This run uses the IHP SG13G2 PDK with a modified .lib file. The gates' delay, capacitance and power values were changed, so the results differ from those of the original IHP SG13G2. The other PDK files (.lef, .gds, wire RC) are unchanged.

$ cat src/rtl/uart_pkg.sv
// uart_pkg: shared state encodings and frame constants for the UART endpoint
package uart_pkg;
  typedef enum logic [1:0] {TX_IDLE, TX_START, TX_DATA, TX_STOP} tx_state_t;
  typedef enum logic [1:0] {RX_IDLE, RX_START, RX_DATA, RX_STOP} rx_state_t;
  localparam int DATA_BITS = 8;
  localparam int STOP_BITS = 1;
endpackage

$ cat src/rtl/uart_rx.sv
// uart_rx: synchronised 8N1 receiver with a single-byte holding register
module uart_rx
  import uart_pkg::*;
#(
  parameter int CLKS_PER_BIT = 434
) (
  input  logic       clk,
  input  logic       rst,
  input  logic       rxd,
  input  logic       rx_take,
  output logic [7:0] rx_byte,
  output logic       rx_valid,
  output logic       rx_overrun,
  output logic       rx_frame_err
);
  localparam int CW = $clog2(CLKS_PER_BIT);
  localparam int BW = $clog2(DATA_BITS);
  localparam logic [CW-1:0] CNT_MAX = CW'(CLKS_PER_BIT - 1);
  localparam logic [CW-1:0] CNT_HALF = CW'(CLKS_PER_BIT / 2 - 1);
  rx_state_t state, state_n;
  logic rx_s1, rx_s2, rx_prev, stop_hit, load;
  logic [CW-1:0] cnt, cnt_n;
  logic [BW-1:0] bit_idx, bit_n;
  logic [7:0] sh, sh_n;
  always_comb begin
    state_n = state;
    cnt_n = (cnt == '0) ? cnt : cnt - CW'(1);
    bit_n = bit_idx;
    sh_n = sh;
    stop_hit = 1'b0;
    unique case (state)
      RX_IDLE: if (rx_prev && !rx_s2) begin
        state_n = RX_START;
        cnt_n = CNT_HALF;
      end
      RX_START: if (cnt == '0) begin
        state_n = rx_s2 ? RX_IDLE : RX_DATA;
        cnt_n = CNT_MAX;
        bit_n = '0;
      end
      RX_DATA: if (cnt == '0) begin
        sh_n = {rx_s2, sh[7:1]};
        cnt_n = CNT_MAX;
        bit_n = bit_idx + BW'(1);
        state_n = (bit_idx == BW'(DATA_BITS - 1)) ? RX_STOP : RX_DATA;
      end
      RX_STOP: if (cnt == '0) begin
        stop_hit = 1'b1;
        state_n = RX_IDLE;
      end
      default: state_n = RX_IDLE;
    endcase
  end
  assign load = stop_hit && rx_s2 && (!rx_valid || rx_take);
  always_ff @(posedge clk or posedge rst) begin
    if (rst) begin
      rx_s1 <= 1'b1;
      rx_s2 <= 1'b1;
      rx_prev <= 1'b1;
      state <= RX_IDLE;
      cnt <= '0;
      bit_idx <= '0;
      sh <= '0;
      rx_byte <= '0;
      rx_valid <= 1'b0;
      rx_overrun <= 1'b0;
      rx_frame_err <= 1'b0;
    end else begin
      rx_s1 <= rxd;
      rx_s2 <= rx_s1;
      rx_prev <= rx_s2;
      state <= state_n;
      cnt <= cnt_n;
      bit_idx <= bit_n;
      sh <= sh_n;
      if (load) rx_byte <= sh;
      rx_valid <= load || (rx_valid && !rx_take);
      rx_overrun <= stop_hit && rx_s2 && rx_valid && !rx_take;
      rx_frame_err <= stop_hit && !rx_s2;
    end
  end
endmodule

$ cat src/rtl/uart_port.sv
// uart_port: memory-mapped UART with TX FIFO, 8N1 serialiser and stall handshake
module uart_port
  import uart_pkg::*;
#(
  parameter int CLKS_PER_BIT = 434,
  parameter int TX_DEPTH = 4
) (
  input  logic       clk,
  input  logic       rst,
  input  logic [7:0] uart_data,
  input  logic       uart_write,
  input  logic       uart_read,
  output logic       uart_stall,
  output logic [7:0] rd_data,
  output logic       rx_overrun,
  output logic       rx_frame_err,
  output logic       txd,
  input  logic       rxd
);
  localparam int AW = $clog2(TX_DEPTH);
  localparam int CW = $clog2(CLKS_PER_BIT);
  localparam int BW = $clog2(DATA_BITS);
  localparam logic [CW-1:0] CNT_MAX = CW'(CLKS_PER_BIT - 1);
  localparam logic [AW:0] PTR_ONE = 1;
  logic [7:0] mem [TX_DEPTH];
  logic [AW:0] wr_ptr, rd_ptr;
  logic full, empty, push, pop, rx_valid, rx_take, txd_n, frame_done;
  logic [7:0] rx_byte, sh, sh_n;
  tx_state_t state, state_n;
  logic [CW-1:0] cnt, cnt_n;
  logic [BW-1:0] bit_idx, bit_n;
  assign full = (wr_ptr ^ rd_ptr) == {1'b1, {AW{1'b0}}};
  assign empty = wr_ptr == rd_ptr;
  assign uart_stall = (uart_write && full) || (uart_read && !rx_valid);
  assign push = uart_write && !uart_stall;
  assign rx_take = uart_read && !uart_stall;
  assign rd_data = rx_byte;
  assign frame_done = state == TX_STOP && cnt == '0 && bit_idx == BW'(STOP_BITS - 1);
  assign pop = !empty && (state == TX_IDLE || frame_done);
  always_ff @(posedge clk) begin
    if (push) mem[wr_ptr[AW-1:0]] <= uart_data;
  end
  always_ff @(posedge clk or posedge rst) begin
    if (rst) begin
      wr_ptr <= '0;
      rd_ptr <= '0;
    end else begin
      if (push) wr_ptr <= wr_ptr + PTR_ONE;
      if (pop) rd_ptr <= rd_ptr + PTR_ONE;
    end
  end
  // a pop always launches a start bit, so the next frame follows the stop bit with no gap
  always_comb begin
    state_n = state;
    cnt_n = (cnt == '0) ? cnt : cnt - CW'(1);
    bit_n = bit_idx;
    sh_n = sh;
    txd_n = txd;
    unique case (state)
      TX_IDLE: ;
      TX_START: if (cnt == '0) begin
        state_n = TX_DATA;
        cnt_n = CNT_MAX;
        bit_n = '0;
        txd_n = sh[0];
      end
      TX_DATA: if (cnt == '0) begin
        cnt_n = CNT_MAX;
        state_n = (bit_idx == BW'(DATA_BITS - 1)) ? TX_STOP : TX_DATA;
        bit_n = (bit_idx == BW'(DATA_BITS - 1)) ? '0 : bit_idx + BW'(1);
        sh_n = sh >> 1;
        txd_n = (bit_idx == BW'(DATA_BITS - 1)) ? 1'b1 : sh[1];
      end
      TX_STOP: if (cnt == '0) begin
        state_n = frame_done ? TX_IDLE : TX_STOP;
        cnt_n = frame_done ? cnt : CNT_MAX;
        bit_n = frame_done ? bit_idx : bit_idx + BW'(1);
      end
      default: state_n = TX_IDLE;
    endcase
    if (pop) begin
      state_n = TX_START;
      cnt_n = CNT_MAX;
      sh_n = mem[rd_ptr[AW-1:0]];
      txd_n = 1'b0;
    end
  end
  always_ff @(posedge clk or posedge rst) begin
    if (rst) begin
      state <= TX_IDLE;
      cnt <= '0;
      bit_idx <= '0;
      sh <= '0;
      txd <= 1'b1;
    end else begin
      state <= state_n;
      cnt <= cnt_n;
      bit_idx <= bit_n;
      sh <= sh_n;
      txd <= txd_n;
    end
  end
  uart_rx #(.CLKS_PER_BIT(CLKS_PER_BIT)) u_rx (
    .clk(clk),
    .rst(rst),
    .rxd(rxd),
    .rx_take(rx_take),
    .rx_byte(rx_byte),
    .rx_valid(rx_valid),
    .rx_overrun(rx_overrun),
    .rx_frame_err(rx_frame_err)
  );
endmodule
$ cat config.mk
export PLATFORM = ihp-sg13g2
export DESIGN_NAME = uart_port
export DESIGN_NICKNAME = d
export VERILOG_FILES = /design/src/rtl/uart_pkg.sv /design/src/rtl/uart_rx.sv /design/src/rtl/uart_port.sv
export SDC_FILE = /design/constraint.sdc
export NUM_CORES = 1
export LEC_CHECK = 0
export BUFFER_PORTS_ARGS = -buffer_cell sg13g2_buf_2
export CAP_MARGIN = 5
export CORE_MARGIN = 17
export CORE_UTILIZATION = 30
export CTS_CLUSTER_SIZE = 8
export DETAILED_ROUTE_END_ITERATION = 6
export LIB_FILES = /design/modified/sg13g2_stdcell_typ_1p20V_25C.lib
export PLACE_DENSITY_LB_ADDON = 0.1
export SLEW_MARGIN = 20
export SYNTH_ARGS = -nofsm -noshare
export SYNTH_HDL_FRONTEND = slang
export SYNTH_SLANG_ARGS = --single-unit
$ cat constraint.sdc
create_clock -name clk -period 3.09 [get_ports clk]
set_clock_uncertainty 0.05 [all_clocks]
set_input_delay 0.7725 -clock clk [delete_from_list [all_inputs] [get_ports clk]]
set_output_delay 0.7725 -clock clk [all_outputs]
set_load 0.005 [all_outputs]
$ cat ihp-sg13g2_excerpts/config.mk
# Some lines of ihp-sg13g2/config.mk
# A value set with ?= is a default, which the design's own settings replace.
export DONT_USE_CELLS += \
sg13g2_lgcp_1 \
sg13g2_sighold \
sg13g2_slgcp_1 \
sg13g2_dfrbp_2
export IO_PLACER_V ?= Metal2
export IO_PLACER_H ?= Metal3
export CORE_MARGIN ?= 17.5
export PLACE_DENSITY ?= 0.65
export MIN_ROUTING_LAYER    ?= Metal2
export MAX_ROUTING_LAYER    ?= Metal5
$ cat ihp-sg13g2_excerpts/tech.lef
# Some lines of ihp-sg13g2/lef/sg13g2_tech.lef
LAYER Metal1
  TYPE ROUTING ;
  DIRECTION HORIZONTAL ;
  PITCH 0.42 ;
  WIDTH 0.16 ;
END Metal1
LAYER Metal2
  TYPE ROUTING ;
  DIRECTION VERTICAL ;
  PITCH 0.48 ;
  WIDTH 0.20 ;
END Metal2
LAYER Metal3
  TYPE ROUTING ;
  DIRECTION HORIZONTAL ;
  PITCH 0.42 ;
  WIDTH 0.20 ;
END Metal3
LAYER Metal4
  TYPE ROUTING ;
  DIRECTION VERTICAL ;
  PITCH 0.48 ;
  WIDTH 0.20 ;
END Metal4
LAYER Metal5
  TYPE ROUTING ;
  DIRECTION HORIZONTAL ;
  PITCH 0.42 ;
  WIDTH 0.20 ;
END Metal5
# Some lines of ihp-sg13g2/lef/sg13g2_stdcell.lef
SITE CoreSite
  CLASS CORE ;
  SIZE 0.48 BY 3.78 ;
END CoreSite
$ cat ihp-sg13g2_excerpts/setRC.tcl
# Some lines of ihp-sg13g2/setRC.tcl
# kohm/um and pF/um, for estimates until the routed wires are extracted.
set_layer_rc -layer Metal2 -resistance 2.53519E-03 -capacitance 1.69121E-04
set_layer_rc -layer Metal3 -resistance 1.54329E-03 -capacitance 1.82832E-04
set_layer_rc -layer Metal4 -resistance 6.31424E-04 -capacitance 1.66454E-04
set_layer_rc -layer Metal5 -resistance 6.84051E-04 -capacitance 8.57431E-05
set_wire_rc -signal -resistance 2.07259E-03 -capacitance 1.73072E-04
set_wire_rc -clock -resistance 2.48603E-03 -capacitance 1.44812E-04
$ cat ihp-sg13g2_excerpts/modified/cells.lib
/* modified .lib (not the original values) */
/* An excerpt, not the whole library; the values are the modified ones that the flow read. Cells:
   for some kinds of gate, the type with the most instances after synthesis of the first run. It
   also covers part of the worst setup path after layout of the first run. Some of that path's arcs
   have their delay table, with only the index points near the path's slews and loads. The other
   tables are samples, cut to their first index points. Everything else is left out. */
/* /design/modified/sg13g2_stdcell_typ_1p20V_25C.lib (modified) */
library (sg13g2_stdcell_typ_1p20V_25C) {
  delay_model : table_lookup;
  capacitive_load_unit (1,pf);
  leakage_power_unit : "1pW";
  time_unit : "1ns";
  voltage_unit : "1V";
  nom_voltage : 1.2;
  power_lut_template (POWER_7x7ds1) {
    variable_1 : input_transition_time;
    variable_2 : total_output_net_capacitance;
  }
  lu_table_template (TIMING_DELAY_7x7ds1) {
    variable_1 : input_net_transition;
    variable_2 : total_output_net_capacitance;
  }
  power_lut_template (passive_POWER_7x1ds1) {
    variable_1 : input_transition_time;
  }
  cell (sg13g2_a21oi_1) {
    area : 9.072;
    cell_leakage_power : 91.5816;
    pin (Y) {
      direction : "output";
      function : "!((A1*A2)+B1)";
      timing () {
        related_pin : "A1";
        timing_sense : negative_unate;
        timing_type : combinational;
        cell_rise (TIMING_DELAY_7x7ds1) {
          index_1 ("0.0186, 0.0966, 0.174");
          index_2 ("0.001, 0.0234");
          values ( \
            "0.0741181, 0.282351", \
            "0.114784, 0.333636", \
            "0.137044, 0.376754" \
          );
        }
      }
    }
    pin (A1) {
      direction : "input";
      capacitance : 0.00256183;
    }
    pin (A2) {
      direction : "input";
      capacitance : 0.00259207;
    }
    pin (B1) {
      direction : "input";
      capacitance : 0.00244655;
    }
  }
  cell (sg13g2_and2_1) {
    area : 9.072;
    cell_leakage_power : 207.791;
    pin (X) {
      direction : "output";
      function : "(A*B)";
      timing () {
        related_pin : "A";
        timing_sense : positive_unate;
        timing_type : combinational;
        cell_rise (TIMING_DELAY_7x7ds1) {
          index_1 ("0.0186, 0.0966, 0.174");
          index_2 ("0.001, 0.0234");
          values ( \
            "0.0895016, 0.182361", \
            "0.132958, 0.227131", \
            "0.161475, 0.256763" \
          );
        }
      }
    }
    pin (A) {
      direction : "input";
      capacitance : 0.00282224;
    }
    pin (B) {
      direction : "input";
      capacitance : 0.00281509;
    }
  }
  cell (sg13g2_buf_1) {
    area : 7.2576;
    cell_leakage_power : 91.5631;
    pin (X) {
      direction : "output";
      function : "A";
    }
    pin (A) {
      direction : "input";
      capacitance : 0.00224076;
    }
  }
  cell (sg13g2_buf_2) {
    area : 9.072;
    pin (X) {
      direction : "output";
      function : "A";
      timing () {
        related_pin : "A";
        timing_sense : positive_unate;
        timing_type : combinational;
        cell_rise (TIMING_DELAY_7x7ds1) {
          index_1 ("0.0966, 0.174");
          index_2 ("0.001, 0.0468");
          values ( \
            "0.125301, 0.220729", \
            "0.157762, 0.255175" \
          );
        }
      }
    }
    pin (A) {
      direction : "input";
      capacitance : 0.00259307;
    }
  }
  cell (sg13g2_dfrbpq_1) {
    area : 48.9888;
    cell_leakage_power : 408.413;
    pin (Q) {
      direction : "output";
      function : "IQ";
      timing () {
        related_pin : "CLK";
        timing_sense : non_unate;
        timing_type : rising_edge;
        cell_rise (TIMING_DELAY_7x7ds1) {
          index_1 ("0.0186, 0.0966");
          index_2 ("0.0234, 0.039, 0.0648, 0.108");
          values ( \
            "0.245927, 0.294008, 0.373784, 0.506475", \
            "0.288269, 0.336479, 0.415857, 0.548636" \
          );
        }
      }
    }
    pin (CLK) {
      direction : "input";
      capacitance : 0.00315744;
      internal_power () {
        rise_power (passive_POWER_7x1ds1) {
          index_1 ("0.0186, 0.0966");
          values ( \
            "0.0102735, 0.00991427" \
          );
        }
      }
    }
    pin (D) {
      direction : "input";
      capacitance : 0.00161837;
    }
    pin (RESET_B) {
      direction : "input";
      capacitance : 0.00579879;
    }
    ff (IQ,IQN) {
      clear : "RESET_B'";
      clocked_on : "CLK";
      next_state : "D";
    }
  }
  cell (sg13g2_inv_1) {
    area : 5.4432;
    cell_leakage_power : 76.8639;
    pin (Y) {
      direction : "output";
      function : "!(A)";
      timing () {
        related_pin : "A";
        timing_sense : negative_unate;
        timing_type : combinational;
        cell_rise (TIMING_DELAY_7x7ds1) {
          index_1 ("0.0186, 0.0966");
          index_2 ("0.001, 0.0234");
          values ( \
            "0.034343, 0.141778", \
            "0.0665218, 0.212723" \
          );
        }
      }
    }
    pin (A) {
      direction : "input";
      capacitance : 0.0026954;
    }
  }
  cell (sg13g2_mux2_1) {
    area : 18.144;
    cell_leakage_power : 394.142;
    pin (X) {
      direction : "output";
      function : "(!S*A0)+(S*A1)";
      timing () {
        related_pin : "A0";
        timing_sense : positive_unate;
        timing_type : combinational;
        cell_rise (TIMING_DELAY_7x7ds1) {
          index_1 ("0.0186, 0.0966, 0.174");
          index_2 ("0.001, 0.0234");
          values ( \
            "0.111978, 0.212073", \
            "0.162314, 0.262881", \
            "0.196567, 0.2984" \
          );
        }
      }
      internal_power () {
        related_pin : "S";
        rise_power (POWER_7x7ds1) {
          index_1 ("0.0186, 0.0966, 0.174");
          index_2 ("0.001, 0.0234");
          values ( \
            "0.00798756, 0.00832249", \
            "0.00790718, 0.00822512", \
            "0.00787972, 0.00813536" \
          );
        }
      }
    }
    pin (A0) {
      direction : "input";
      capacitance : 0.00233566;
    }
    pin (A1) {
      direction : "input";
      capacitance : 0.00242307;
    }
    pin (S) {
      direction : "input";
      capacitance : 0.00424226;
    }
  }
  cell (sg13g2_nand2_1) {
    area : 7.2576;
    cell_leakage_power : 121.056;
    pin (Y) {
      direction : "output";
      function : "!(A*B)";
    }
    pin (A) {
      direction : "input";
      capacitance : 0.00227988;
    }
    pin (B) {
      direction : "input";
      capacitance : 0.00235271;
    }
  }
  cell (sg13g2_nand3_1) {
    area : 9.072;
    pin (Y) {
      direction : "output";
      function : "!(A*B*C)";
      timing () {
        related_pin : "C";
        timing_sense : negative_unate;
        timing_type : combinational;
        cell_fall (TIMING_DELAY_7x7ds1) {
          index_1 ("0.0966, 0.174");
          index_2 ("0.001, 0.0234");
          values ( \
            "0.0895243, 0.241664", \
            "0.10788, 0.270198" \
          );
        }
      }
    }
    pin (A) {
      direction : "input";
      capacitance : 0.00227502;
    }
    pin (B) {
      direction : "input";
      capacitance : 0.0023775;
    }
    pin (C) {
      direction : "input";
      capacitance : 0.00235354;
    }
  }
  cell (sg13g2_nor2_1) {
    area : 7.2576;
    cell_leakage_power : 92.0451;
    pin (Y) {
      direction : "output";
      function : "!(A+B)";
      timing () {
        related_pin : "A";
        timing_sense : negative_unate;
        timing_type : combinational;
        cell_rise (TIMING_DELAY_7x7ds1) {
          index_1 ("0.0186, 0.0966, 0.174");
          index_2 ("0.001, 0.0234");
          values ( \
            "0.0687946, 0.283584", \
            "0.107601, 0.334626", \
            "0.128688, 0.379161" \
          );
        }
      }
    }
    pin (A) {
      direction : "input";
      capacitance : 0.003588;
    }
    pin (B) {
      direction : "input";
      capacitance : 0.00344449;
    }
  }
  cell (sg13g2_o21ai_1) {
    area : 9.072;
    cell_leakage_power : 192.493;
    pin (Y) {
      direction : "output";
      function : "!((A1+A2)*B1)";
      timing () {
        related_pin : "A2";
        timing_sense : negative_unate;
        timing_type : combinational;
        cell_rise (TIMING_DELAY_7x7ds1) {
          index_1 ("0.0966, 0.174, 0.3294");
          index_2 ("0.001, 0.0234, 0.039");
          values ( \
            "0.0993241, 0.284751, 0.406479", \
            "0.122652, 0.324078, 0.446301", \
            "0.156308, 0.397186, 0.526612" \
          );
        }
      }
      internal_power () {
        related_pin : "B1";
        rise_power (POWER_7x7ds1) {
          index_1 ("0.0186, 0.0966, 0.174");
          index_2 ("0.001, 0.0234, 0.039");
          values ( \
            "0.00127734, 0.0016647, 0.00165895", \
            "0.00116167, 0.00148667, 0.00151607", \
            "0.0012735, 0.00137757, 0.00148041" \
          );
        }
      }
    }
    pin (A1) {
      direction : "input";
      capacitance : 0.00289953;
    }
    pin (A2) {
      direction : "input";
      capacitance : 0.00287292;
    }
    pin (B1) {
      direction : "input";
      capacitance : 0.00276028;
    }
  }
  cell (sg13g2_or4_1) {
    area : 14.5152;
    cell_leakage_power : 112.939;
    pin (X) {
      direction : "output";
      function : "(A+B+C+D)";
      timing () {
        related_pin : "A";
        timing_sense : positive_unate;
        timing_type : combinational;
        cell_rise (TIMING_DELAY_7x7ds1) {
          index_1 ("0.0186, 0.0966, 0.174");
          index_2 ("0.001, 0.0234, 0.039");
          values ( \
            "0.0790335, 0.160513, 0.21221", \
            "0.129437, 0.210738, 0.262452", \
            "0.164267, 0.247013, 0.298538" \
          );
        }
      }
    }
    pin (A) {
      direction : "input";
      capacitance : 0.00238082;
    }
    pin (B) {
      direction : "input";
      capacitance : 0.00229738;
    }
    pin (C) {
      direction : "input";
      capacitance : 0.00226724;
    }
    pin (D) {
      direction : "input";
      capacitance : 0.00219171;
    }
  }
  cell (sg13g2_tiehi) {
    area : 7.2576;
    cell_leakage_power : 68.518;
    pin (L_HI) {
      direction : "output";
      function : "1";
    }
  }
  cell (sg13g2_xnor2_1) {
    area : 14.5152;
    cell_leakage_power : 255.145;
    pin (Y) {
      direction : "output";
      function : "!(A^B)";
      timing () {
        related_pin : "A";
        timing_sense : non_unate;
        timing_type : combinational;
        cell_rise (TIMING_DELAY_7x7ds1) {
          index_1 ("0.174, 0.3294");
          index_2 ("0.001, 0.0234");
          values ( \
            "0.107961, 0.26854", \
            "0.132849, 0.322108" \
          );
        }
      }
    }
    pin (A) {
      direction : "input";
      capacitance : 0.00505961;
    }
    pin (B) {
      direction : "input";
      capacitance : 0.00457948;
    }
  }
}
The following results are with the modified .lib, not the original.
# Yosys cells after proc, flatten, opt, wreduce, memory -nomap -nowiden
# Memories as Yosys holds them, arrays and structs flattened.
# Cells that the tools add are included.
# word_totals
ramBits	32
wordCells	136
n_memories	1
regBits	65
in_bits	13
output_inout_bits	12
# op_classes
muxes	45
eq_ne	22
add_sub_neg	6
reduce_logical	43
bitwise	1
# memory_table
name	depth	width	rd	rd_ports_with_merged_regs	wr	line	text
mem	4	8	1	0	1	uart_port.sv:25	logic [7:0] mem [TX_DEPTH];
# op_table
op	n
9-bit two-way mux	8
9-bit one-hot mux with 2 select lines	2
8-bit two-way mux	3
3-bit two-way mux	7
2-bit two-way mux	10
9-bit logical NOT	2
9-bit by 1-bit subtractor with 9-bit output, second input constant	2
1-bit logical AND	14
3-bit by 1-bit adder with 3-bit output, second input constant	4
1-bit two-way mux	10
2-bit by 1-bit != test with 1-bit output, second input constant	5
3-bit equality test, second input constant	3
3-bit one-hot mux with 3 select lines	1
2-bit equality test, second input constant	4
2-bit one-hot mux with 4 select lines	1
4-bit AND reduction	2
2-bit != test, second input constant	3
3-bit != test, second input constant	2
2-bit one-hot mux with 3 select lines	1
3-bit one-hot mux with 2 select lines	1
3-bit AND reduction	2
2-bit nonzero test	3
3-bit nonzero test	2
1-bit logical NOT	5
13 further kinds	20

# Depth between registers and ports, before layout
# Gate-level depths: netlist of the first run.
# depth
ltp_word	9
mapped_depth	8
ltp_nobuf	5

# Cells and area by module
# A second synthesis of the first run with hierarchy kept.
# hier_totals
cells_unflattened	409
hier_area_um2	8467.7
# by_module_without_submodules
mod	area_per_inst_um2	seq_area_each_um2	cells_each	instances
uart_port	5577.5	2988.3	271	1
uart_rx	2890.3	1763.6	138	1

# Worst setup path after synthesis of the first run
# OpenSTA, ideal clock, no wires.
# synth_timing
kind	input-to-reg
start	input uart_read
end	memory mem[3][0]
arrival_ns	1.859
path_stages	5
path_buffers	1
setup_slack_ns	1.039
path_cell_list	nand2b_1 -> nand3_1 -> buf_1 -> nor3_2 -> mux2_1
# synth_via
elab_chain_len	6
# synth_rtl
element	line	text
start, declared	uart_port.sv:12	input logic uart_read,
1-bit logical AND	uart_port.sv:34	assign uart_stall = (uart_write && full) || (uart_read && !rx_valid);
1-bit logical OR	uart_port.sv:34	
1-bit logical NOT	uart_port.sv:35	assign push = uart_write && !uart_stall;
1-bit logical AND	uart_port.sv:35	
1-bit two-way mux	uart_port.sv:41	if (push) mem[wr_ptr[AW-1:0]] <= uart_data;
1-bit two-way mux (implied by the code)	uart_port.sv:41	
end, declared	uart_port.sv:25	
# No other way between the ends.

# Worst setup path after layout of the first run
# layout_timing
start	register rd_ptr[0]
end	output uart_stall
# layout_via
elab_chain_len	4
# layout_rtl
element	line	text
start, declared	uart_port.sv:26	logic [AW:0] wr_ptr, rd_ptr;
start signal, assigned	uart_port.sv:49	if (pop) rd_ptr <= rd_ptr + PTR_ONE;
3-bit bitwise XOR	uart_port.sv:32	assign full = (wr_ptr ^ rd_ptr) == {1'b1, {AW{1'b0}}};
3-bit equality test	uart_port.sv:32	
1-bit logical AND	uart_port.sv:34	
1-bit logical OR	uart_port.sv:34	
end, declared	uart_port.sv:13	output logic uart_stall,
# No other way between the ends.

# Use of the excerpt's cells after synthesis of the first run
# synth_cells_by_type
cell	n	area_um2
dfrbpq_1	97	4751.9
mux2_1	66	1197.5
o21ai_1	30	272.2
nor2_1	21	152.4
nand2_1	16	116.1
inv_1	15	81.6
nand3_1	12	108.9
xnor2_1	11	159.7
buf_1	9	65.3
a21oi_1	7	63.5
and2_1	7	63.5
buf_2	3	27.2
or4_1	1	14.5
tiehi	1	7.3
types not in the excerpt (18)	64	970.6
total	360	8052.2

# Cell delays on the worst setup path of the routed design of the first run
# Extracted parasitics: loads include the wires, and delays are computed at the effective capacitance, not at the whole load.
# layout_launch
kind	reg-to-output
launch_clk_at_ns	0.4143
# layout_arcs
cell	pins	edge_in_out	input_wire_delay_ns	input_transition_ns	load_pF	arc_delay_ns
dfrbpq_1	CLK->Q	rise->rise	0.0000	0.0437	0.0579	0.3654
xnor2_1	A->Y	rise->rise	0.0005	0.2648	0.0122	0.2109
nand3_1	C->Y	rise->fall	0.0001	0.1614	0.0064	0.1436
o21ai_1	A2->Y	fall->rise	0.0000	0.0980	0.0084	0.1611
buf_2	A->X	rise->rise	0.0002	0.1380	0.0074	0.1562
# layout_path_end
arrival_ns	1.4523
required_time_ns	2.2675
setup_slack_ns	0.8152

The following results are with the modified .lib, not the original.
==> run_summary.xml, run 1 <==
<?xml version="1.0" encoding="UTF-8"?>
<metrics>
  <group name="status">
    <metric name="outcome" unit="">complete, but fails checks</metric>
    <metric name="violated_checks" unit="">max-fanout violations</metric>
  </group>
  <group name="logic_synthesis">
    <metric name="synthFlopType" unit="">sg13g2_dfrbpq_1</metric>
    <metric name="post_synth_instance_area" unit="µm²">8052</metric>
    <metric name="average_size_of_a_mapped_cell" unit="µm²">22.37</metric>
    <metric name="synth.ff_latch_count" unit="">97</metric>
    <metric name="synth.yosys.warnings" unit="">1</metric>
    <metric name="netlist-cell-type-count" unit="">32</metric>
    <metric name="instance_count_of_the_mapped_netlist" unit="">360</metric>
    <metric name="synth_seq_area_share" unit="">0.5901</metric>
  </group>
  <group name="critical_path">
    <metric name="slowest_delay" unit="ns">0.37</metric>
    <metric name="worst-path-max-fanout" unit="">7</metric>
    <metric name="crit_arrival" unit="ns">1.45</metric>
    <metric name="worst_setup_path_type" unit="">flip-flop to output pin</metric>
    <metric name="critical-path-slowest-cell" unit="">sg13g2_dfrbpq_1</metric>
    <metric name="timing.critical_path.cells" unit="">xnor2_1 &gt; nand3_1 &gt; o21ai_1 &gt; buf_2</metric>
    <metric name="timing.critical_path.required" unit="ns">2.27</metric>
    <metric name="startpoint_type" unit="">flip-flop</metric>
    <metric name="end_kind" unit="">output pin</metric>
  </group>
  <group name="layout">
    <metric name="final_non_filler_cell_total" unit="">459</metric>
    <metric name="finish.net_count" unit="">459</metric>
    <metric name="final_layout_size_suffix_gt1_frac" unit="">0.1438</metric>
    <metric name="area_overhead_vs_synth" unit="%">18.27</metric>
    <metric name="final_common_cell" unit="">sg13g2_dfrbpq_1</metric>
    <metric name="combined_flip_flop_and_latch_cell_area" unit="µm²">4752</metric>
    <metric name="commonest_cells_after_routing_fill_and_taps_aside" unit="">sg13g2_dfrbpq_1, sg13g2_mux2_1, sg13g2_tiehi, sg13g2_o21ai_1</metric>
    <metric name="stdcell_area" unit="µm²">9524</metric>
    <metric name="multi_input_comb_area" unit="µm²">3081</metric>
    <metric name="n_antenna_cell" unit="">0</metric>
    <metric name="filler_cell_count" unit="">1598</metric>
    <metric name="finished_core_util" unit="">0.3676</metric>
  </group>
  <group name="floorplanning">
    <metric name="cell_rows" unit="">42</metric>
    <metric name="core_area" unit="µm²">25910</metric>
    <metric name="floorplan.die.height" unit="µm">197.8</metric>
    <metric name="effective_utilization_at_floorplan" unit="">0.3108</metric>
    <metric name="die_x" unit="µm">197.8</metric>
    <metric name="dieArea" unit="µm²">39140</metric>
    <metric name="well_tap_count" unit="">0</metric>
    <metric name="top_level_ports" unit="">25</metric>
  </group>
  <group name="clock_tree">
    <metric name="cts.path.max_buffers" unit="">2</metric>
    <metric name="post_cts_hold_buffer_count" unit="">0</metric>
    <metric name="clock_tree.root_cell" unit="">sg13g2_buf_8</metric>
    <metric name="cts.sink_count" unit="">97</metric>
    <metric name="post_cts_resized" unit="">0</metric>
    <metric name="cts_max_level" unit="">4</metric>
    <metric name="cts.reportedPaths.clkPinSlew" unit="ns">0.04</metric>
    <metric name="clock_tree_from_tritoncts" unit="">done</metric>
    <metric name="worst_skew_pair.late_latency" unit="ns">0.42</metric>
    <metric name="cts_post_setup_buffers_inserted" unit="">0</metric>
    <metric name="cts_made_buffers" unit="">17</metric>
  </group>
  <group name="pwr">
    <metric name="power_frac_seq" unit="">0.527</metric>
    <metric name="share_of_power_burned_in_combinational_logic" unit="">0.163</metric>
    <metric name="leakagePower" unit="nW">1260</metric>
    <metric name="power_report.internal_total" unit="mW">3.463</metric>
    <metric name="p_per_area" unit="nW/µm²">457.5</metric>
    <metric name="total_power" unit="mW">4.357</metric>
    <metric name="clock_power_share" unit="">0.310</metric>
    <metric name="worst_ir_drop_vdd" unit="mV">4.924</metric>
    <metric name="p_switching" unit="mW">0.8933</metric>
    <metric name="power.share.switching" unit="">0.2050</metric>
  </group>
  <group name="route">
    <metric name="final_antenna_net_count" unit="">0</metric>
    <metric name="avgRoutedWirePerCell" unit="µm">26.10</metric>
    <metric name="drtIter0Drc" unit="">101</metric>
    <metric name="drt-vias-per-instance" unit="">5.915</metric>
    <metric name="firstDrtPassIters" unit="">4</metric>
    <metric name="routed_wirelength" unit="µm">11980</metric>
    <metric name="vias" unit="">2715</metric>
    <metric name="remaining_drc_errors" unit="">0</metric>
  </group>
  <group name="flow_run">
    <metric name="timing.max_cap.violations" unit="">0</metric>
  </group>
  <group name="global_routing">
    <metric name="vias_in_the_first_global_route" unit="">3007</metric>
    <metric name="global_route.overflow_total" unit="">0</metric>
    <metric name="groute.usage.overall" unit="">0.04388</metric>
    <metric name="largest_net_degree_at_the_start_of_global_routing" unit="">17</metric>
    <metric name="global_route_wire_length_before_repair" unit="µm">19180</metric>
    <metric name="initial_antenna_violation_count" unit="">0</metric>
  </group>
  <group name="sta">
    <metric name="max_fanout_violation_count" unit="">1</metric>
    <metric name="maxSlewViolCount" unit="">0</metric>
    <metric name="worst_slew_margin_rel" unit="">0.7845</metric>
    <metric name="rsz0062_at_grt" unit="">no</metric>
    <metric name="hold_violations" unit="">0</metric>
    <metric name="tightest_slew" unit="ns">0.5404</metric>
    <metric name="setup_violations" unit="">0</metric>
    <metric name="fmax" unit="GHz">0.4396</metric>
    <metric name="tns" unit="ns">0</metric>
    <metric name="timing.final.crit_period" unit="ns">2.275</metric>
    <metric name="min_period_over_period" unit="">0.7362</metric>
  </group>
  <group name="place">
    <metric name="number_of_port_buffers" unit="">24</metric>
    <metric name="dp.final_hpwl" unit="µm">8620</metric>
    <metric name="instance_area_after_placement" unit="µm²">8557</metric>
    <metric name="globalplace.congestion" unit="">0.4583</metric>
    <metric name="dpl.cell_count" unit="">427</metric>
  </group>
  <group name="worst_hold_path">
    <metric name="timing.hold.worst.class" unit="">flip-flop to flip-flop</metric>
  </group>
</metrics>
power groups by stage:
stage / Sequential (mW) / Clock, mW / Combinational (mW)
floorplan: 2.25 / 0 / 0.614
global placement: 2.32 / 0 / 0.715
detailed placement: 2.32 / 0 / 0.720
CTS: 2.30 / 1.38 / 0.726
global route: 2.34 / 1.44 / 0.800
finish: 2.29 / 1.35 / 0.710
cell families (layout without fill, tap and decap cells):
logic type / Yosys count / in the layout / synth area share
AO/OA/AOI/OAI: 42 / 42 / 0.04865
XOR/XNOR: 18 / 18 / 0.03245
buffers and inverters: 29 / 97 / 0.02636
flip-flops: 97 / 97 / 0.5901
multiplexers: 74 / 74 / 0.1866
other: 1 / 32 / 0.0009013
AND/OR/NAND/NOR: 99 / 99 / 0.1149
path summary, 6_finish.rpt:
| path | startpoint | slack [ns] | to | cells after the start |
|---|---|---|---|---|
| setup / recovery | rd_ptr[0] | 0.82 | uart_stall | 4 |
| hold / removal | u_rx.rx_s1 | 0.17 | u_rx.rx_s2 | 0 |
| setup reg to reg | rd_ptr[0] | 0.93 | mem[3][7] | 6 |
| hold reg to reg | u_rx.rx_s1 | 0.17 | u_rx.rx_s2 | 0 |
| max in group asynchronous | rst | 1.63 | bit_idx[0] | 4 |
| min in group asynchronous | rst | 0.58 | u_rx.rx_byte[6] | 2 |
through the flow:
stage | worst slack, ns | hold WS (ns)
final | 0.8152 | 0.1724
after global routing | 0.6331 | 0.1719
after CTS | 0.7536 | 0.1747
after detailed placement | 0.5947 | 0.1644
after global placement | 0.5792 | 0.1583
after floorplan | 0.9218 | 0.1551
layout make-up:
class / count / share of cell area
clock buffer: 32 / 0.1015
tie: 32 / 0.02439
multi-input combinational: 233 / 0.3235
inverter: 15 / 0.008764
sequential: 97 / 0.4990
timing repair buffer: 50 / 0.04287
routing by layer:
layer / up-vias / share of wire / GRT usage / wire, µm
Metal1: 1514 / - / - / -
Metal2: 1197 / 0.54 / 0.1054 / 6515
Metal3: 4 / 0.46 / 0.07338 / 5459
Metal4: 0 / 0.00042 / 0 / 5
Metal5: - / 0 / 0 / 0
cells in the mapped netlist, drive strengths merged, types with 2 or more instances:
library cell,number,area (µm²)
nor3,15,172.4
nand2b,9,81.65
nor2b,5,45.36
mux4,8,304.8
a22oi,4,43.39
buf,14,130.6
nand4,2,21.77
nand3b,2,25.40
and2,7,63.50
mux2,66,1198
nor4,5,76.20
nor2,21,152.4
xnor2,11,159.7
a21oi,7,63.50
inv,15,81.65
nand2,17,127.0
o21ai,30,272.2
nand3,12,108.9
xor2,7,101.6
dfrbpq,97,4752
critical path, delay by kind of cell (launching register included):
kind | cells | cell delay [ns]
buf+inv | 1 | 0.16
xor+xnor | 1 | 0.21
simple gates | 1 | 0.14
flops | 1 | 0.37
compound gates | 1 | 0.16
state kept, by name, summed over array words and instances, names as in the netlist:
name,cells
u_rx.rx_valid,1
u_rx.rx_prev,1
mem,32
u_rx.rx_s1,1
u_rx.rx_byte,8
state,2
rd_ptr,3
bit_idx,3
u_rx.sh,8
u_rx.rx_overrun,1
u_rx.state,2
u_rx.bit_idx,3
u_rx.rx_s2,1
txd,1
wr_ptr,3
sh,8
u_rx.rx_frame_err,1
u_rx.cnt,9
cnt,9
Note: power is estimated with default switching activity, not from simulation.
==> inputs of run 2 (changes only) <==
ABC_AREA = 1   (was not set)
clock period = 2.25 ns   (was 3.09 ns; I/O delays follow)
The following results are with the modified .lib, not the original.
==> run_summary.xml, run 2 <==
<?xml version="1.0" encoding="UTF-8"?>
<metrics>
  <group name="layout">
    <metric name="final_layout_size_suffix_gt1_frac" unit="">0.1280</metric>
    <metric name="n_antenna_cell" unit="">0</metric>
    <metric name="final_common_cell" unit="">sg13g2_nand2_1</metric>
    <metric name="finish.net_count" unit="">656</metric>
    <metric name="finished_core_util" unit="">0.3690</metric>
    <metric name="commonest_cells_after_routing_fill_and_taps_aside" unit="">sg13g2_nand2_1, sg13g2_dfrbpq_1, sg13g2_inv_1, sg13g2_o21ai_1, sg13g2_nand3_1</metric>
    <metric name="max_reg_flops" unit="">32</metric>
    <metric name="area_overhead_vs_synth" unit="%">19.23</metric>
  </group>
  <group name="clock_tree">
    <metric name="clock_tree.root_cell" unit="">sg13g2_buf_8</metric>
    <metric name="cts_max_level" unit="">4</metric>
    <metric name="cts.sink_count" unit="">97</metric>
    <metric name="post_cts_hold_buffer_count" unit="">0</metric>
    <metric name="clock_tree_from_tritoncts" unit="">done</metric>
    <metric name="worst_skew_pair.late_latency" unit="ns">0.42</metric>
    <metric name="cts.reportedPaths.clkPinSlew" unit="ns">0.04</metric>
    <metric name="cts_made_buffers" unit="">17</metric>
    <metric name="cts.path.max_buffers" unit="">2</metric>
  </group>
  <group name="worst_hold_path">
    <metric name="timing.hold.worst.class" unit="">flip-flop to flip-flop</metric>
  </group>
  <group name="route">
    <metric name="drt-vias-per-instance" unit="">5.422</metric>
    <metric name="final_antenna_net_count" unit="">0</metric>
    <metric name="routed_wirelength" unit="µm">13610</metric>
    <metric name="vias" unit="">3557</metric>
    <metric name="avgRoutedWirePerCell" unit="µm">20.75</metric>
    <metric name="drtIter0Drc" unit="">135</metric>
    <metric name="sum_of_routed_wire_segments_on_metal2" unit="µm">7256</metric>
    <metric name="metal4WireLength" unit="µm">28</metric>
    <metric name="remaining_drc_errors" unit="">0</metric>
    <metric name="firstDrtPassIters" unit="">4</metric>
    <metric name="routed-wl-metal3" unit="µm">6326</metric>
  </group>
  <group name="logic_synthesis">
    <metric name="netlist-cell-type-count" unit="">23</metric>
    <metric name="synthesized_area_fraction_occupied_by_ao_oa_aoi_and_oai_cells" unit="">0.08077</metric>
    <metric name="combinational_family_with_the_most_area_after_synthesis" unit="">simple AND/OR/NAND/NOR gates</metric>
    <metric name="synthFlopType" unit="">sg13g2_dfrbpq_1</metric>
    <metric name="synth_largest_type_area_fraction" unit="">0.5671</metric>
    <metric name="synthTopCellsByArea" unit="">sg13g2_dfrbpq_1, sg13g2_nand2_1, sg13g2_o21ai_1, sg13g2_nand3_1, sg13g2_inv_1</metric>
    <metric name="synth_largest_area_cell" unit="">sg13g2_dfrbpq_1</metric>
    <metric name="post_synth_instance_area" unit="µm²">8379</metric>
    <metric name="synth_seq_area_share" unit="">0.5671</metric>
    <metric name="synth.ff_latch_count" unit="">97</metric>
    <metric name="post-synth-top-count-cell" unit="">sg13g2_nand2_1</metric>
    <metric name="yosys-mux-area-fraction" unit="">0</metric>
    <metric name="instance_count_of_the_mapped_netlist" unit="">544</metric>
    <metric name="synth.yosys.warnings" unit="">1</metric>
    <metric name="synthSimpleGateAreaFrac" unit="">0.2497</metric>
    <metric name="synth.cells.most_frequent" unit="">sg13g2_nand2_1, sg13g2_dfrbpq_1, sg13g2_inv_1, sg13g2_o21ai_1, sg13g2_nand3_1</metric>
    <metric name="average_size_of_a_mapped_cell" unit="µm²">15.40</metric>
    <metric name="yosys.area_share.xor_xnor" unit="">0.02252</metric>
  </group>
  <group name="global_routing">
    <metric name="global_route.overflow_total" unit="">0</metric>
    <metric name="largest_net_degree_at_the_start_of_global_routing" unit="">17</metric>
    <metric name="vias_in_the_first_global_route" unit="">3775</metric>
    <metric name="initial_antenna_violation_count" unit="">0</metric>
    <metric name="global_route_wire_length_before_repair" unit="µm">22380</metric>
    <metric name="groute.usage.overall" unit="">0.04838</metric>
  </group>
  <group name="pwr">
    <metric name="worst_ir_drop_vdd" unit="mV">22.29</metric>
    <metric name="p_per_area" unit="nW/µm²">575.8</metric>
    <metric name="leakagePower" unit="nW">1298</metric>
    <metric name="total_power" unit="mW">5.752</metric>
  </group>
  <group name="status">
    <metric name="outcome" unit="">complete, but fails checks</metric>
    <metric name="violated_checks" unit="">max-fanout violations</metric>
  </group>
  <group name="floorplanning">
    <metric name="core_area" unit="µm²">27070</metric>
    <metric name="well_tap_count" unit="">0</metric>
    <metric name="cell_rows" unit="">43</metric>
    <metric name="effective_utilization_at_floorplan" unit="">0.3095</metric>
    <metric name="floorplan.die.height" unit="µm">201.1</metric>
    <metric name="die_x" unit="µm">201.1</metric>
    <metric name="dieArea" unit="µm²">40450</metric>
    <metric name="top_level_ports" unit="">25</metric>
  </group>
  <group name="sta">
    <metric name="finalHoldWorstSlack" unit="ns">0.1681</metric>
    <metric name="rsz0062_at_grt" unit="">no</metric>
    <metric name="worst_slew_margin_rel" unit="">0.8596</metric>
    <metric name="fmax" unit="GHz">0.4988</metric>
    <metric name="tightest_slew" unit="ns">0.3520</metric>
    <metric name="hold_violations" unit="">0</metric>
    <metric name="min_period_over_period" unit="">0.8910</metric>
    <metric name="timing.final.crit_period" unit="ns">2.005</metric>
    <metric name="worst_slack" unit="ns">0.2452</metric>
    <metric name="maxSlewViolCount" unit="">0</metric>
    <metric name="setup_violations" unit="">0</metric>
    <metric name="max_fanout_violation_count" unit="">1</metric>
    <metric name="tns" unit="ns">0</metric>
  </group>
  <group name="place">
    <metric name="dp.final_hpwl" unit="µm">10130</metric>
    <metric name="dp_worst_setup_slack" unit="ns">0.1379</metric>
    <metric name="number_of_port_buffers" unit="">24</metric>
    <metric name="globalplace.congestion" unit="">0.4632</metric>
  </group>
  <group name="critical_path">
    <metric name="crit_family" unit="">simple AND/OR/NAND/NOR gates</metric>
    <metric name="timing.critical_path.required" unit="ns">2.49</metric>
    <metric name="worst-path-max-fanout" unit="">8</metric>
    <metric name="end_kind" unit="">flip-flop</metric>
    <metric name="worst_setup_path_type" unit="">flip-flop to flip-flop</metric>
    <metric name="crit_arrival" unit="ns">2.24</metric>
    <metric name="critical-path-slowest-cell" unit="">sg13g2_dfrbpq_1</metric>
    <metric name="timing.critical_path.buf_inv" unit="">5</metric>
    <metric name="startpoint_type" unit="">flip-flop</metric>
    <metric name="timing.critical_path.cells" unit="">inv_2 &gt; nand3_1 &gt; inv_1 &gt; nand2_1 &gt; inv_1 &gt; nand2_2 &gt; nor2_2 &gt; nand4_1 &gt; buf_2 &gt; nor2_2 &gt; buf_8 &gt; nand4_1 &gt; nand2_1</metric>
    <metric name="slowest_delay" unit="ns">0.24</metric>
  </group>
  <group name="flow_run">
    <metric name="timing.max_cap.violations" unit="">0</metric>
  </group>
</metrics>
run 2: cell count changes after synthesis, moves of 6 or more:
| cell | change |
|---|---|
| sg13g2_inv_1 | +72 |
| sg13g2_mux4_1 | -8 |
| sg13g2_mux2_1 | -66 |
| sg13g2_nand2b_1 | +14 |
| sg13g2_nand4_1 | +11 |
| sg13g2_and2_1 | -7 |
| sg13g2_nor3_1 | -8 |
| sg13g2_nand2_1 | +118 |
| sg13g2_nand2_2 | +6 |
| sg13g2_o21ai_1 | +37 |
| sg13g2_nand3_1 | +48 |
| sg13g2_xor2_1 | -7 |
| sg13g2_nor2_1 | -14 |
run 2: layer usage:
layer,share of wire,track usage,vias to the layer above
Metal1,-,-,1985
Metal2,0.53,0.1103,1561
Metal3,0.46,0.08551,11
Metal4,0.0021,0,0
Metal5,0,0,-
run 2: through the flow:
| step | std cells | cell area, µm² |
|---|---|---|
| finish | 656 | 9990 |
| global route | 656 | 9990 |
| CTS | 647 | 9905 |
| detailed placement | 615 | 8938 |
| global placement | 615 | 8938 |
| floorplan | 575 | 8606 |
run 2: timing repair:
item | 4_1_cts | 5_1_grt
setup buffers | 0 | 9
endpoints found under the setup margin | 0 | 23
resized for setup | 0 | 3
run 2: final timing paths:
check                                       end   startpoint  slack (ns)  depth (start not counted)
min in group asynchronous         u_rx.rx_valid          rst        0.46                          2
max in group asynchronous            bit_idx[0]          rst        1.11                          4
worst min-delay path                 u_rx.rx_s2   u_rx.rx_s1        0.17                          0
worst min register to register       u_rx.rx_s2   u_rx.rx_s1        0.17                          0
worst max register to register  u_rx.rx_byte[3]  u_rx.cnt[0]        0.25                         13
worst max-delay path            u_rx.rx_byte[3]  u_rx.cnt[0]        0.25                         13
run 2: power by group:
part           internal (mW)  total, mW  switching (mW)
sequential              2.81       3.00           0.184
combinational          0.361      0.885           0.523
clock                   1.29       1.87           0.577
total                   4.47       5.75            1.28
run 2: final cells by class:
class	count	area (µm²)
Sequential cell	97	4752
Tie cell	32	232.2
Multi-Input combinational cell	339	2957
Clock buffer	32	967.1
Timing Repair Buffer	66	578.8
Fill cell	1743	17080
Inverter	90	502.6
run 2: cells by family (layout without fill, tap and decap cells):
logic type	after synthesis	count (layout)
xor+xnor	13	13
compound gates	73	73
flops	97	97
buf+inv	107	188
simple gates	253	253
other cells	1	32
run 2: worst register-to-register path, stage by stage (launching register included):
cell and delay (ns):
sg13g2_dfrbpq_1 0.24, sg13g2_inv_2 0.07, sg13g2_nand3_1 0.12, sg13g2_inv_1 0.11, sg13g2_nand2_1 0.08, sg13g2_inv_1 0.08, sg13g2_nand2_2 0.09, sg13g2_nor2_2 0.13
sg13g2_nand4_1 0.22, sg13g2_buf_2 0.21, sg13g2_nor2_2 0.16, sg13g2_buf_8 0.16, sg13g2_nand4_1 0.11, sg13g2_nand2_1 0.06
==> inputs of run 3 (changes only) <==
SYNTH_HIERARCHICAL = 1   (was not set)
clock period = 2.47 ns   (was 2.25 ns; I/O delays follow)
The following results are with the modified .lib, not the original.
==> run_summary.xml, run 3 <==
<?xml version="1.0" encoding="UTF-8"?>
<metrics>
  <group name="global_routing">
    <metric name="largest_net_degree_at_the_start_of_global_routing" unit="">17</metric>
    <metric name="global_route_wire_length_before_repair" unit="µm">22110</metric>
    <metric name="vias_in_the_first_global_route" unit="">3773</metric>
    <metric name="groute.usage.overall" unit="">0.04653</metric>
    <metric name="initial_antenna_violation_count" unit="">0</metric>
    <metric name="global_route.overflow_total" unit="">0</metric>
  </group>
  <group name="route">
    <metric name="final_antenna_net_count" unit="">0</metric>
    <metric name="drt-vias-per-instance" unit="">5.387</metric>
    <metric name="metal4WireLength" unit="µm">52</metric>
    <metric name="routed_wirelength" unit="µm">13500</metric>
    <metric name="remaining_drc_errors" unit="">0</metric>
    <metric name="avgRoutedWirePerCell" unit="µm">20.42</metric>
    <metric name="vias" unit="">3561</metric>
    <metric name="routed-wl-metal3" unit="µm">6318</metric>
    <metric name="firstDrtPassIters" unit="">4</metric>
    <metric name="sum_of_routed_wire_segments_on_metal2" unit="µm">7126</metric>
    <metric name="drtIter0Drc" unit="">131</metric>
  </group>
  <group name="sta">
    <metric name="max_fanout_violation_count" unit="">1</metric>
    <metric name="worst_slew_margin_rel" unit="">0.8592</metric>
    <metric name="tightest_slew" unit="ns">0.3530</metric>
    <metric name="hold_violations" unit="">0</metric>
    <metric name="finalHoldWorstSlack" unit="ns">0.1702</metric>
    <metric name="min_period_over_period" unit="">0.8321</metric>
    <metric name="setup_violations" unit="">0</metric>
    <metric name="maxSlewViolCount" unit="">0</metric>
    <metric name="fmax" unit="GHz">0.4865</metric>
    <metric name="timing.final.crit_period" unit="ns">2.055</metric>
    <metric name="rsz0062_at_grt" unit="">no</metric>
    <metric name="worst_slack" unit="ns">0.4146</metric>
    <metric name="tns" unit="ns">0</metric>
  </group>
  <group name="place">
    <metric name="globalplace.congestion" unit="">0.4631</metric>
    <metric name="dp.final_hpwl" unit="µm">10430</metric>
    <metric name="number_of_port_buffers" unit="">24</metric>
    <metric name="dp_worst_setup_slack" unit="ns">0.3902</metric>
  </group>
  <group name="critical_path">
    <metric name="worst-r2r-setup-slack" unit="ns">0.51</metric>
    <metric name="end_kind" unit="">output pin</metric>
    <metric name="crit_arrival" unit="ns">1.39</metric>
    <metric name="worst_setup_path_type" unit="">flip-flop to output pin</metric>
    <metric name="timing.reg2reg.worst_path_depth" unit="">10</metric>
    <metric name="rr_startpoint" unit="">u_rx/cnt[0]</metric>
    <metric name="timing.rr.end" unit="">u_rx/rx_byte[4]</metric>
    <metric name="startpoint_type" unit="">flip-flop</metric>
    <metric name="timing.critical_path.required" unit="ns">1.80</metric>
    <metric name="worst-path-max-fanout" unit="">8</metric>
  </group>
  <group name="pwr">
    <metric name="p_per_area" unit="nW/µm²">466.7</metric>
    <metric name="total_power" unit="mW">4.649</metric>
    <metric name="leakagePower" unit="nW">1311</metric>
    <metric name="worst_ir_drop_vdd" unit="mV">4.056</metric>
  </group>
  <group name="logic_synthesis">
    <metric name="synth.yosys.warnings" unit="">4</metric>
    <metric name="synth.ff_latch_count" unit="">97</metric>
    <metric name="synth_largest_type_area_fraction" unit="">0.5624</metric>
    <metric name="post_synth_instance_area" unit="µm²">8450</metric>
    <metric name="synth.cells.most_frequent" unit="">sg13g2_nand2_1, sg13g2_dfrbpq_1, sg13g2_inv_1, sg13g2_o21ai_1, sg13g2_nand3_1</metric>
    <metric name="netlist-cell-type-count" unit="">25</metric>
    <metric name="post-synth-top-count-cell" unit="">sg13g2_nand2_1</metric>
    <metric name="instance_count_of_the_mapped_netlist" unit="">556</metric>
    <metric name="synth_largest_area_cell" unit="">sg13g2_dfrbpq_1</metric>
    <metric name="average_size_of_a_mapped_cell" unit="µm²">15.20</metric>
    <metric name="synth_seq_area_share" unit="">0.5624</metric>
    <metric name="synthFlopType" unit="">sg13g2_dfrbpq_1</metric>
    <metric name="synthTopCellsByArea" unit="">sg13g2_dfrbpq_1, sg13g2_nand2_1, sg13g2_o21ai_1, sg13g2_inv_1, sg13g2_nand3_1</metric>
  </group>
  <group name="floorplanning">
    <metric name="floorplan.die.height" unit="µm">201.8</metric>
    <metric name="dieArea" unit="µm²">40730</metric>
    <metric name="core_area" unit="µm²">27230</metric>
    <metric name="cell_rows" unit="">43</metric>
    <metric name="effective_utilization_at_floorplan" unit="">0.3103</metric>
    <metric name="top_level_ports" unit="">25</metric>
    <metric name="well_tap_count" unit="">0</metric>
    <metric name="die_x" unit="µm">201.8</metric>
  </group>
  <group name="clock_tree">
    <metric name="cts.reportedPaths.clkPinSlew" unit="ns">0.04</metric>
    <metric name="clock_tree.root_cell" unit="">sg13g2_buf_8</metric>
    <metric name="post_cts_hold_buffer_count" unit="">0</metric>
    <metric name="clock_tree_from_tritoncts" unit="">done</metric>
    <metric name="cts.path.max_buffers" unit="">2</metric>
    <metric name="cts_post_setup_buffers_inserted" unit="">0</metric>
    <metric name="cts_max_level" unit="">4</metric>
    <metric name="post_cts_resized" unit="">0</metric>
    <metric name="cts.sink_count" unit="">97</metric>
    <metric name="worst_skew_pair.late_latency" unit="ns">0.41</metric>
    <metric name="cts_made_buffers" unit="">17</metric>
  </group>
  <group name="layout">
    <metric name="max_reg_flops" unit="">32</metric>
    <metric name="commonest_cells_after_routing_fill_and_taps_aside" unit="">sg13g2_nand2_1, sg13g2_dfrbpq_1, sg13g2_inv_1, sg13g2_o21ai_1, sg13g2_nand3_1</metric>
    <metric name="final_layout_size_suffix_gt1_frac" unit="">0.1135</metric>
    <metric name="final_common_cell" unit="">sg13g2_nand2_1</metric>
    <metric name="finish.net_count" unit="">661</metric>
    <metric name="area_overhead_vs_synth" unit="%">17.89</metric>
    <metric name="n_antenna_cell" unit="">0</metric>
    <metric name="finished_core_util" unit="">0.3658</metric>
  </group>
  <group name="flow_run">
    <metric name="timing.max_cap.violations" unit="">0</metric>
  </group>
  <group name="worst_hold_path">
    <metric name="timing.hold.worst.class" unit="">flip-flop to flip-flop</metric>
    <metric name="worstHoldPathCells" unit="">0</metric>
    <metric name="timing.hold.worst_endpoint" unit="">u_rx/rx_s2</metric>
    <metric name="hold_path_startpoint" unit="">u_rx/rx_s1</metric>
  </group>
  <group name="status">
    <metric name="outcome" unit="">complete, but fails checks</metric>
    <metric name="violated_checks" unit="">max-fanout violations</metric>
  </group>
</metrics>
## run 3: cell types whose count changed in the layout (fill, tap and decap cells not counted), moves of 3 or more
| cell | delta |
|---|---|
| sg13g2_nand2_1 | +26 |
| sg13g2_nand3_1 | -20 |
| sg13g2_o21ai_1 | +6 |
| sg13g2_xnor2_1 | -6 |
| sg13g2_and2_1 | +4 |
| sg13g2_buf_2 | -4 |
| sg13g2_buf_4 | -4 |
| sg13g2_nand3b_1 | +3 |
## run 3: critical path, cell delays in order, from the launching register on
cell,delay (ns)
sg13g2_dfrbpq_1,0.35
sg13g2_xnor2_1,0.16
sg13g2_nand2_1,0.07
sg13g2_inv_1,0.08
sg13g2_nand3_1,0.08
sg13g2_o21ai_1,0.07
sg13g2_buf_2,0.17
## run 3: cell families (layout without fill, tap and decap cells)
family	after synthesis	in the layout	share of synthesized area
other cells	1	32	0.0008589
simple gates	268	268	0.2590
buf+inv	104	178	0.07859
flops	97	97	0.5624
compound gates	78	78	0.08546
xor+xnor	8	8	0.01374
## run 3: cell type report
type,count,area [µm²]
inverter,89,506.2
tie,32,232.2
fill,1763,17270
sequential,97,4752
timing repair buffer,57,477.2
clock buffer,32,967.1
multi-input combinational,354,3026
## run 3: layer usage
layer	part of all wire	track usage	vias to the layer above
Metal3	0.47	0.08100	14
Metal4	0.0039	0.0001082	0
Metal5	0	0	-
Metal1	-	-	2007
Metal2	0.53	0.1078	1540
## run 3: worst max-delay path by stage
stage / slack, ns / to / start / cells past startpoint
2_1_floorplan: 0.34 / u_rx/bit_idx[0] / rst / 1
5_1_grt: 0.20 / bit_idx[0] / cnt[0] / 9
6_report: 0.41 / uart_stall / rd_ptr[0] / 6
4_1_cts: 0.37 / uart_stall / rd_ptr[0] / 6
3_3_place_gp: 0.38 / mem[2][3] / uart_read / 11
3_5_place_dp: 0.39 / mem[2][3] / uart_read / 11
## run 3: report_power, final
group          internal (mW)  switching (mW)  total, mW
logic                  0.192           0.261      0.454
registers               2.39           0.116       2.51
clock network           1.17           0.514       1.69
total                   3.76           0.891       4.65
## run 3: stage by stage
| step | area [µm²] | cells |
|---|---|---|
| after floorplan | 8675 | 587 |
| after global placement | 8994 | 629 |
| after detailed placement | 8994 | 629 |
| after CTS | 9961 | 661 |
| after global routing | 9961 | 661 |
| final | 9961 | 661 |
